[src/rtl/ido_bus_arbiter.sv]
// Round-robin arbiter/sequencer for the shared IDO buffer path.
// Serves CPU store path and sharpening accelerator writer in turn.
module ido_bus_arbiter #(
   parameter int DATA_W      = 16,
   parameter int HOLD_CYCLES = 2
) (
   input  logic              CLK,
   input  logic              RESET,
   input  logic              REQ_CPU,
   input  logic [DATA_W-1:0] DATA_CPU,
   output logic              ACK_CPU,
   input  logic              REQ_ACC,
   input  logic [DATA_W-1:0] DATA_ACC,
   output logic              ACK_ACC,
   output logic [DATA_W-1:0] OUT_DATA,
   output logic              OUT_VALID,
   output logic [1:0]        GNT,
   output logic              BUSY
);

   localparam logic [1:0] IDLE = 2'd0;
   localparam logic [1:0] XFER = 2'd1;
   localparam logic [1:0] DONE = 2'd2;

   localparam logic [3:0] HOLD_M1 = 4'(HOLD_CYCLES - 1);

   logic [1:0]        state_q, state_d;
   logic [DATA_W-1:0] out_data_q, out_data_d;
   logic              out_valid_q, out_valid_d;
   logic              ack_cpu_q, ack_cpu_d;
   logic              ack_acc_q, ack_acc_d;
   logic [1:0]        gnt_q, gnt_d;
   logic [3:0]        cnt_q, cnt_d;
   // last_q: 1 = accelerator served last, 0 = CPU
   logic              last_q, last_d;
   logic              cpu_win;

   assign cpu_win = REQ_CPU & (~REQ_ACC | last_q);

   always_comb begin
      state_d     = state_q;
      out_data_d  = out_data_q;
      out_valid_d = out_valid_q;
      ack_cpu_d   = 1'b0;
      ack_acc_d   = 1'b0;
      gnt_d       = gnt_q;
      cnt_d       = cnt_q;
      last_d      = last_q;
      case (state_q)
         IDLE: begin
            out_valid_d = 1'b0;
            if (REQ_CPU | REQ_ACC) begin
               gnt_d       = cpu_win ? 2'b01 : 2'b10;
               out_data_d  = cpu_win ? DATA_CPU : DATA_ACC;
               out_valid_d = 1'b1;
               cnt_d       = HOLD_M1;
               state_d     = XFER;
            end
         end
         XFER: begin
            if (cnt_q != 4'd0) begin
               cnt_d = cnt_q - 4'd1;
            end else begin
               out_valid_d = 1'b0;
               ack_cpu_d   = gnt_q[0];
               ack_acc_d   = gnt_q[1];
               state_d     = DONE;
            end
         end
         DONE: begin
            last_d  = gnt_q[1];
            gnt_d   = 2'b00;
            state_d = IDLE;
         end
         default: begin
            out_valid_d = 1'b0;
            gnt_d       = 2'b00;
            state_d     = IDLE;
         end
      endcase
   end

   always_ff @(posedge CLK) begin
      if (RESET) begin
         state_q     <= IDLE;
         out_data_q  <= '0;
         out_valid_q <= 1'b0;
         ack_cpu_q   <= 1'b0;
         ack_acc_q   <= 1'b0;
         gnt_q       <= 2'b00;
         cnt_q       <= 4'd0;
         last_q      <= 1'b1;
      end else begin
         state_q     <= state_d;
         out_data_q  <= out_data_d;
         out_valid_q <= out_valid_d;
         ack_cpu_q   <= ack_cpu_d;
         ack_acc_q   <= ack_acc_d;
         gnt_q       <= gnt_d;
         cnt_q       <= cnt_d;
         last_q      <= last_d;
      end
   end

   assign OUT_DATA  = out_data_q;
   assign OUT_VALID = out_valid_q;
   assign ACK_CPU   = ack_cpu_q;
   assign ACK_ACC   = ack_acc_q;
   assign GNT       = gnt_q;
   assign BUSY      = (state_q != IDLE);

endmodule

[config.mk]
export PLATFORM = ihp-sg13g2
export DESIGN_NAME = ido_bus_arbiter
export DESIGN_NICKNAME = d
export VERILOG_FILES = /design/src/rtl/ido_bus_arbiter.sv
export SDC_FILE = /design/constraint.sdc
export NUM_CORES = 1
export LEC_CHECK = 0
export BUFFER_PORTS_ARGS = -buffer_cell sg13g2_buf_2
export CAP_MARGIN = 40
export CORE_AREA = 24 24 101 104
export CTS_CLUSTER_DIAMETER = 50
export DETAILED_ROUTE_END_ITERATION = 8
export DIE_AREA = 0 0 125 128
export HOLD_SLACK_MARGIN = 0.15
export PLACE_DENSITY = 0.75
export SYNTH_ARGS = -nofsm -noshare
export SYNTH_HDL_FRONTEND = slang
export SYNTH_SLANG_ARGS = --single-unit
[constraint.sdc]
create_clock -name CLK -period 0.8 [get_ports CLK]
set_clock_uncertainty 0.05 [all_clocks]
set_input_delay 0.16 -clock CLK [delete_from_list [all_inputs] [get_ports CLK]]
set_output_delay 0.16 -clock CLK [all_outputs]
set_load 0.02 [all_outputs]
==> metrics.yaml, run 1 <==
outcome:
  outcome: "finished, violations left"
  violations: "setup timing"
worst_setup_path:
  path_max_fanout: 6
  crit_start: "state_q[1]$_SDFFE_PP0P_"
  reg2reg_from: "state_q[1]$_SDFFE_PP0P_"
  required_ns: 0.82
  cp-start-kind: "flip-flop"
  cp.arrival_ns: 0.96
  worstSetupEndpointType: "flip-flop"
  criticalPathCategory: "flip-flop to flip-flop"
die:
  die_x_microns: 125
  pin_count: 58
  fp.dieH_microns: 128
  dieArea_sq_um: 16000
  core_sq_um: 5806
  row_count: 20
  start_util: 0.4366
  n_tap_cell: 0
timing:
  worstMarginPinSlew_ns: 0.1880
  slew_headroom: 0.9250
  fin_crit_ns: 0.9384
  fmaxAchievable_ghz: 1.066
  worst_slack_ns: -0.1384
  slew_violations: 0
  hold_viol: 0
  setup_viol: 27
  totalNegativeSetupSlack_ns: -2.429
  rsz0062_at_grt: "true"
  finalCritPeriodShare: 1.173
  drv_fanout: 0
synth:
  ys_top_cells_by_area: "dfrbpq_1 54%, o21ai_1 9.3%, a21oi_1 6.8%"
  synth_cell_type_count: 28
  synth_top_area_cell: "dfrbpq_1"
  synth_top_area_share: 0.5412
  syn-cell-area_sq_um: 2535
  synth-seq-area-share: 0.5412
  avgSynthCellArea_sq_um: 17.48
  syn_inst: 145
  yosysWarningCount: 1
  ys_ff_latch: 28
clock_network:
  cts_inserted_buffers: 5
  cts_root_buf: "buf_4"
  clock_latency_ns: 0.20
  htreeDepth: 2
  clk_pin_slew_ns: 0.05
  cts_sinks: 28
  cts_tree: "done"
  ctsLongestPathBuffers: 2
drt:
  wire_per_inst_microns: 23.02
  vias_per_cell: 4.983
  route.detailed.drc: 0
  dr.pass1.iters: 4
  dr.first_iter.drc_count: 74
  finalWirelength_microns: 6861
  drt.antenna.violating_nets: 0
  vias: 1485
global_routing:
  grt_max_degree: 9
  grt_overflow: 0
  grt_pass1_vias: 1459
  antenna_found_initial: 0
  grt_usage: 0.05665
  grt_pass1_wl_microns: 9792
final_layout:
  final_cell_mix: "67 x buf_2, 36 x buf_1, 28 x tiehi"
  fin_area_sq_um: 4095
  final_common_cell: "buf_2"
  antenna_cells: 0
  final_nets: 334
  drive_gt1_frac: 0.3322
  syn_to_final_growth_pct: 61.56
run:
  drv_cap: 0
power_and_ir_drop:
  cellPowerDensity_nw_per_um2: 845.2
  power_mw: 3.461
  peakVddDrop_mv: 8.032
  leakage_nw: 138.4
worst_hold_path:
  hp-start: "DATA_ACC[14]"
  holdCritPathClass: "input port to flip-flop"
place:
  dp_hpwl_microns: 4898
  io_buffers: 57
  postPlaceCellArea_sq_um: 3467
  place_congestion: 0.5397
  place_ws_ns: -0.1215
## cells in the mapped netlist, drive strengths merged
master  count
o21ai      26
or2         1
a21oi      19
nand2b      7
dfrbpq     28
a22oi       5
or3         3
nor2        9
nor3        2
nand3       6
nand2       3
nor4        2
and3        2
inv         4
tiehi       1
nor2b       2
and2        3
buf         9
mux2        1
a21o       12
## stage by stage
stage	instances	util	hold slack, ns
after floorplan	172	-	0.2188
after global placement	259	0.5972	0.2362
after detailed placement	259	0.5972	0.2391
after CTS	289	0.6797	0.1509
after global routing	298	0.7053	0.1594
final	298	0.7053	0.1649
## metal layers
layer   vias to the layer above  GRT usage  wire length, microns
Metal5                        -          0                     0
Metal4                        0          0                   103
Metal3                       24    0.08398                  2758
Metal2                      644     0.1516                  3999
Metal1                      817          -                     -
## critical path, cell delays in order (launching register included)
cell,delay [ns]
dfrbpq_2,0.20
nor2_2,0.07
inv_2,0.04
nor2_2,0.12
buf_2,0.13
nand3_1,0.10
a21oi_1,0.10
## state kept, by name, summed over array words and instances, names as in the netlist
name,cells
OUT_DATA,16
cnt_q,4
GNT,2
state_q,2
ACK_ACC,1
ACK_CPU,1
OUT_VALID,1
last_q,1
## path summary, 6_finish.rpt
kind	to	slack (ns)	cells past startpoint
worst max register to register	OUT_DATA[1]$_SDFFE_PP0P_	-0.14	6
worst max-delay path	OUT_DATA[1]$_SDFFE_PP0P_	-0.14	6
worst min-delay path	OUT_DATA[14]$_SDFFE_PP0P_	0.16	4
worst min register to register	ACK_CPU$_SDFF_PP0_	0.25	1
## area by class of cell
| cell class | instances | area, sq um |
|---|---|---|
| clock buffer | 7 | 87.09 |
| fill | 271 | 1711 |
| timing repair buffer | 128 | 1335 |
| tie | 28 | 203.2 |
| multi-input combinational | 103 | 1067 |
| sequential | 28 | 1379 |
| inverter | 4 | 23.59 |
## power breakdown
group	internal, mW	total, mW	switching [mW]
registers	2.06	2.11	0.0501
logic	0.406	0.794	0.387
clock network	0.260	0.561	0.301
total	2.72	3.46	0.739
## logic make-up (layout without fill, tap and decap cells)
family / count (synthesis) / after routing / share of synthesized area
muxes: 1 / 1 / 0.007159
and+or+nand+nor: 40 / 40 / 0.1561
AOI/OAI and AO/OA: 62 / 62 / 0.2426
other: 1 / 28 / 0.002863
buffers and inverters: 13 / 139 / 0.05011
DFF: 28 / 28 / 0.5412
## what timing repair did
action,CTS,global route
setup endpoints to repair,27,29
gates resized for setup,11,16
pin swaps,8,20
endpoints found under the hold margin,14,1
setup buffers,5,10
hold buffers,18,1
(Power assumes the default switching activity.)
==> run 2: changes to the inputs <==
Settings changed: GPL_TIMING_DRIVEN set to 1, MAX_ROUTING_LAYER set to Metal4, REMOVE_ABC_BUFFERS set to 1.
==> metrics.yaml, run 2 (same netlist as run 1, synthesis figures left out) <==
timing:
  slew_violations: 0
  drv_fanout: 0
  worstMarginPinSlew_ns: 0.2275
  hold_viol: 0
  rsz0062_at_grt: "true"
  fin_crit_ns: 0.9812
  worst_slack_ns: -0.1812
  setup_viol: 27
  finalCritPeriodShare: 1.227
  fmaxAchievable_ghz: 1.019
  slew_headroom: 0.9093
global_routing:
  antenna_found_initial: 0
  grt_pass1_wl_microns: 9885
  grt_use_metal2: 0.1478
  grt_usage: 0.07901
  grt_pass1_vias: 1473
  grt_use_metal3: 0.08664
  grt_overflow: 0
  grt_use_metal4: 0
  busiest_layer: "Metal2"
  grt_max_degree: 9
die:
  pin_count: 58
  n_tap_cell: 0
  fp.dieH_microns: 128
  row_count: 20
  die_x_microns: 125
  core_sq_um: 5806
  dieArea_sq_um: 16000
  start_util: 0.4366
final_layout:
  drive_gt1_frac: 0.3664
  antenna_cells: 0
  utilization: 0.7222
  final_common_cell: "buf_2"
  final_cell_mix: "66 x buf_2, 28 x tiehi, 26 x o21ai_1"
  largest_register_ffs: 16
  final_nets: 330
  syn_to_final_growth_pct: 65.43
clock_network:
  htreeDepth: 2
  ctsLongestPathBuffers: 2
  cts_tree: "done"
  cts_root_buf: "buf_4"
  cts_inserted_buffers: 5
  clock_latency_ns: 0.20
  clk_pin_slew_ns: 0.05
  cts_sinks: 28
place:
  io_buffers: 57
  place_congestion: 0.6788
  place_ws_ns: -0.1097
  dp_hpwl_microns: 4928
worst_setup_path:
  cp.arrival_ns: 1.00
  ff2ff_path_depth: 8
  cp-start-kind: "flip-flop"
  criticalPathCategory: "flip-flop to flip-flop"
  required_ns: 0.82
  worstSetupEndpointType: "flip-flop"
  path_max_fanout: 5
outcome:
  outcome: "finished, violations left"
  violations: "setup timing"
drt:
  dr.first_iter.drc_count: 109
  vias: 1544
  drt.antenna.violating_nets: 0
  wire_per_inst_microns: 24.24
  wl_metal2_microns: 4014
  dr.pass1.iters: 4
  finalWirelength_microns: 7077
  wl_metal4_microns: 169
  metal3_length_microns: 2893
  route.detailed.drc: 0
  vias_per_cell: 5.288
worst_hold_path:
  holdPathStages: 4
  holdCritPathClass: "input port to flip-flop"
run:
  drv_cap: 0
power_and_ir_drop:
  peakVddDrop_mv: 5.874
  leakage_nw: 133.1
  cellPowerDensity_nw_per_um2: 837.2
==> run 2: changes by cell type in the layout (fill, tap and decap cells not counted) <==
| cell | previous run | this run |
|---|---|---|
| dlygate4sd3_1 | 19 | 20 |
| buf_16 | 0 | 1 |
| buf_1 | 36 | 22 |
| nor2_1 | 4 | 3 |
| nand2b_2 | 3 | 2 |
| buf_8 | 6 | 11 |
| buf_2 | 67 | 66 |
| nor2_2 | 5 | 6 |
| buf_4 | 7 | 9 |
| nand2b_1 | 4 | 5 |
| dfrbpq_2 | 4 | 5 |
| dfrbpq_1 | 24 | 23 |
==> run 2: area by class of cell <==
type	count	area, sq um
fillers	285	1613
repair buffers	124	1448
flip-flops and latches	28	1381
multi-input cells	103	1065
tie cells	28	203.2
clock buffers	5	72.58
inverters	4	23.59
==> run 2: per-stage QoR <==
| step | TNS, ns | total power [mW] | instance area [sq um] | cells | hold slack [ns] |
|---|---|---|---|---|---|
| final | -3.628 | 3.510 | 4193 | 292 | 0.1622 |
| after global routing | -4.941 | 3.651 | 4193 | 292 | 0.1544 |
| after CTS | -1.244 | 3.419 | 4030 | 284 | 0.1531 |
| after floorplan | -5.087 | 2.424 | 2627 | 163 | 0.1627 |
| after global placement | -1.689 | 2.735 | 3467 | 255 | 0.2266 |
| after detailed placement | -1.976 | 2.745 | 3467 | 255 | 0.2361 |
==> run 2: repair_timing <==
item | 4_1_cts | 5_1_grt
pin swaps | 23 | 9
gates resized for setup | 19 | 15
hold buffers | 20 | 0
endpoints found under the hold margin | 17 | 0
setup endpoints to repair | 28 | 28
setup buffers | 5 | 10
==> run 2: worst max-delay path, stage by stage, from the launching register on <==
cell      delay [ns]
dfrbpq_2        0.20
nor2_2          0.09
inv_2           0.05
nor2_2          0.06
buf_8           0.09
buf_1           0.09
buf_8           0.08
o21ai_1         0.06
a21oi_1         0.08
==> run 2: layer usage <==
metal | share of wire | vias up
Metal5 | 0 | -
Metal1 | - | 809
Metal4 | 0.024 | 0
Metal3 | 0.41 | 44
Metal2 | 0.57 | 691
==> run 2: final timing paths <==
path	from	to	slack [ns]
max reg2reg	state_q[0]$_SDFFE_PP0P_	OUT_DATA[6]$_SDFFE_PP0P_	-0.18
min reg2reg	GNT[0]$_SDFFE_PP0P_	ACK_CPU$_SDFF_PP0_	0.26
min	DATA_ACC[9]	OUT_DATA[9]$_SDFFE_PP0P_	0.16
max	state_q[0]$_SDFFE_PP0P_	OUT_DATA[6]$_SDFFE_PP0P_	-0.18
==> run 2: report_power, final <==
group / switching [mW] / internal [mW] / total, mW
combinational: 0.414 / 0.478 / 0.892
sequential: 0.0505 / 2.06 / 2.11
clock: 0.278 / 0.231 / 0.509
total: 0.742 / 2.77 / 3.51
==> run 3: changes to the inputs <==
Settings changed: SETUP_SLACK_MARGIN set to 0.2.
==> metrics.yaml, run 3 (same netlist as run 1, synthesis figures left out) <==
outcome:
  violations: "setup timing"
  outcome: "finished, violations left"
timing:
  worstMarginPinSlew_ns: 0.2008
  hold_viol: 0
  slew_violations: 0
  worst_slack_ns: -0.1515
  fmaxAchievable_ghz: 1.051
  fin_crit_ns: 0.9515
  finalCritPeriodShare: 1.189
  drv_fanout: 0
  rsz0062_at_grt: "true"
  setup_viol: 29
  slew_headroom: 0.9199
clock_network:
  cts_tree: "done"
  cts_sinks: 28
  clock_latency_ns: 0.20
  cts_inserted_buffers: 5
  ctsLongestPathBuffers: 2
  htreeDepth: 2
  cts_root_buf: "buf_4"
  clk_pin_slew_ns: 0.05
worst_hold_path:
  hp-start: "DATA_ACC[0]"
  holdPathEnd: "OUT_DATA[0]$_SDFFE_PP0P_"
  holdCritPathClass: "input port to flip-flop"
  holdPathStages: 3
drt:
  wire_per_inst_microns: 23.13
  dr.pass1.iters: 4
  vias_per_cell: 5.180
  drt.antenna.violating_nets: 0
  vias: 1471
  finalWirelength_microns: 6570
  route.detailed.drc: 0
  dr.first_iter.drc_count: 91
place:
  dp_hpwl_microns: 4928
  postPlaceCellArea_sq_um: 3467
  place_ws_ns: -0.1097
  io_buffers: 57
  place_congestion: 0.6788
  dp.cells: 255
final_layout:
  stdcell_count: 284
  largest_register_ffs: 16
  syn_to_final_growth_pct: 69.94
  fin_area_sq_um: 4307
  final_cell_mix: "51 x buf_2, 31 x buf_8, 29 x buf_1"
  drive_gt1_frac: 0.4472
  final_common_cell: "buf_2"
  antenna_cells: 0
  utilization: 0.7419
  final_nets: 322
die:
  core_sq_um: 5806
  fp.dieH_microns: 128
  die_x_microns: 125
  pin_count: 58
  start_util: 0.4366
  dieArea_sq_um: 16000
  n_tap_cell: 0
  row_count: 20
power_and_ir_drop:
  cellPowerDensity_nw_per_um2: 858.6
  leakage_nw: 136.0
  peakVddDrop_mv: 5.776
  power_mw: 3.698
worst_setup_path:
  path_max_fanout: 6
  crit_family: "buffers and inverters"
  criticalPathCategory: "flip-flop to flip-flop"
  required_ns: 0.82
  cp.arrival_ns: 0.98
  path_cells: "nor2_2 -> inv_2 -> nor2_2 -> buf_8 -> buf_1 -> buf_8 -> o21ai_1 -> a21oi_1"
  cp-start-kind: "flip-flop"
  r2r_setup_slack_ns: -0.15
  worstSetupEndpointType: "flip-flop"
  reg2reg_from: "state_q[0]$_SDFFE_PP0P_"
  crit_path_top_delay_cell: "dfrbpq_2"
  slowest_delay_ns: 0.20
  ff2ff_path_depth: 8
  cp_num_buf_inv: 4
  r2r_end: "OUT_DATA[6]$_SDFFE_PP0P_"
run:
  drv_cap: 0
global_routing:
  grt_use_metal4: 0
  grt_use_metal3: 0.08620
  antenna_found_initial: 0
  grt_max_degree: 9
  grt_pass1_vias: 1466
  grt_usage: 0.07749
  grt_overflow: 0
  grt_pass1_wl_microns: 9648
  busiest_layer: "Metal2"
  grt_use_metal2: 0.1433
[run 3: timing repair]
item,CTS,global route
setup buffers,15,9
hold endpoints to repair,17,14
pin swaps,25,11
setup endpoints to repair,50,50
gates resized for setup,56,17
[run 3: tightest hold or removal path: stages]
cell     delay [ns]
buf_2          0.06
nand3_1        0.04
a21oi_1        0.05
[run 3: per-stage QoR]
step                      hold WS [ns]  setup TNS [ns]
after floorplan                 0.1627          -5.087
after global placement          0.2266          -1.689
after detailed placement        0.2361          -1.976
after CTS                      0.08195          -1.271
after global routing           0.09270          -4.212
final                          0.09564          -2.664
[run 3: final cells by class]
type	instances	area [sq um]
Clock buffer	5	72.58
Fill cell	260	1499
Inverter	4	23.59
Multi-Input combinational cell	103	1060
Sequential cell	28	1410
Tie cell	28	203.2
Timing Repair Buffer	116	1539
[run 3: routing by layer]
layer | part of all wire | wire (microns)
Metal3 | 0.43 | 2797
Metal5 | 0 | 0
Metal2 | 0.56 | 3685
Metal4 | 0.013 | 87
[run 3: worst max path at each step]
stage,cells past startpoint,startpoint,to
global route,8,state_q[0]$_SDFFE_PP0P_,OUT_DATA[6]$_SDFFE_PP0P_
detailed placement,6,state_q[1]$_SDFFE_PP0P_,OUT_DATA[10]$_SDFFE_PP0P_
CTS,4,state_q[1]$_SDFFE_PP0P_,BUSY
global placement,6,state_q[1]$_SDFFE_PP0P_,OUT_DATA[2]$_SDFFE_PP0P_
finish,8,state_q[0]$_SDFFE_PP0P_,OUT_DATA[6]$_SDFFE_PP0P_
floorplan,5,state_q[0]$_SDFFE_PP0P_,OUT_DATA[0]$_SDFFE_PP0P_
[run 3: where the power goes]
group          switching, mW  internal (mW)
combinational          0.410          0.625
sequential            0.0709           2.08
clock                  0.277          0.231
total                  0.758           2.94
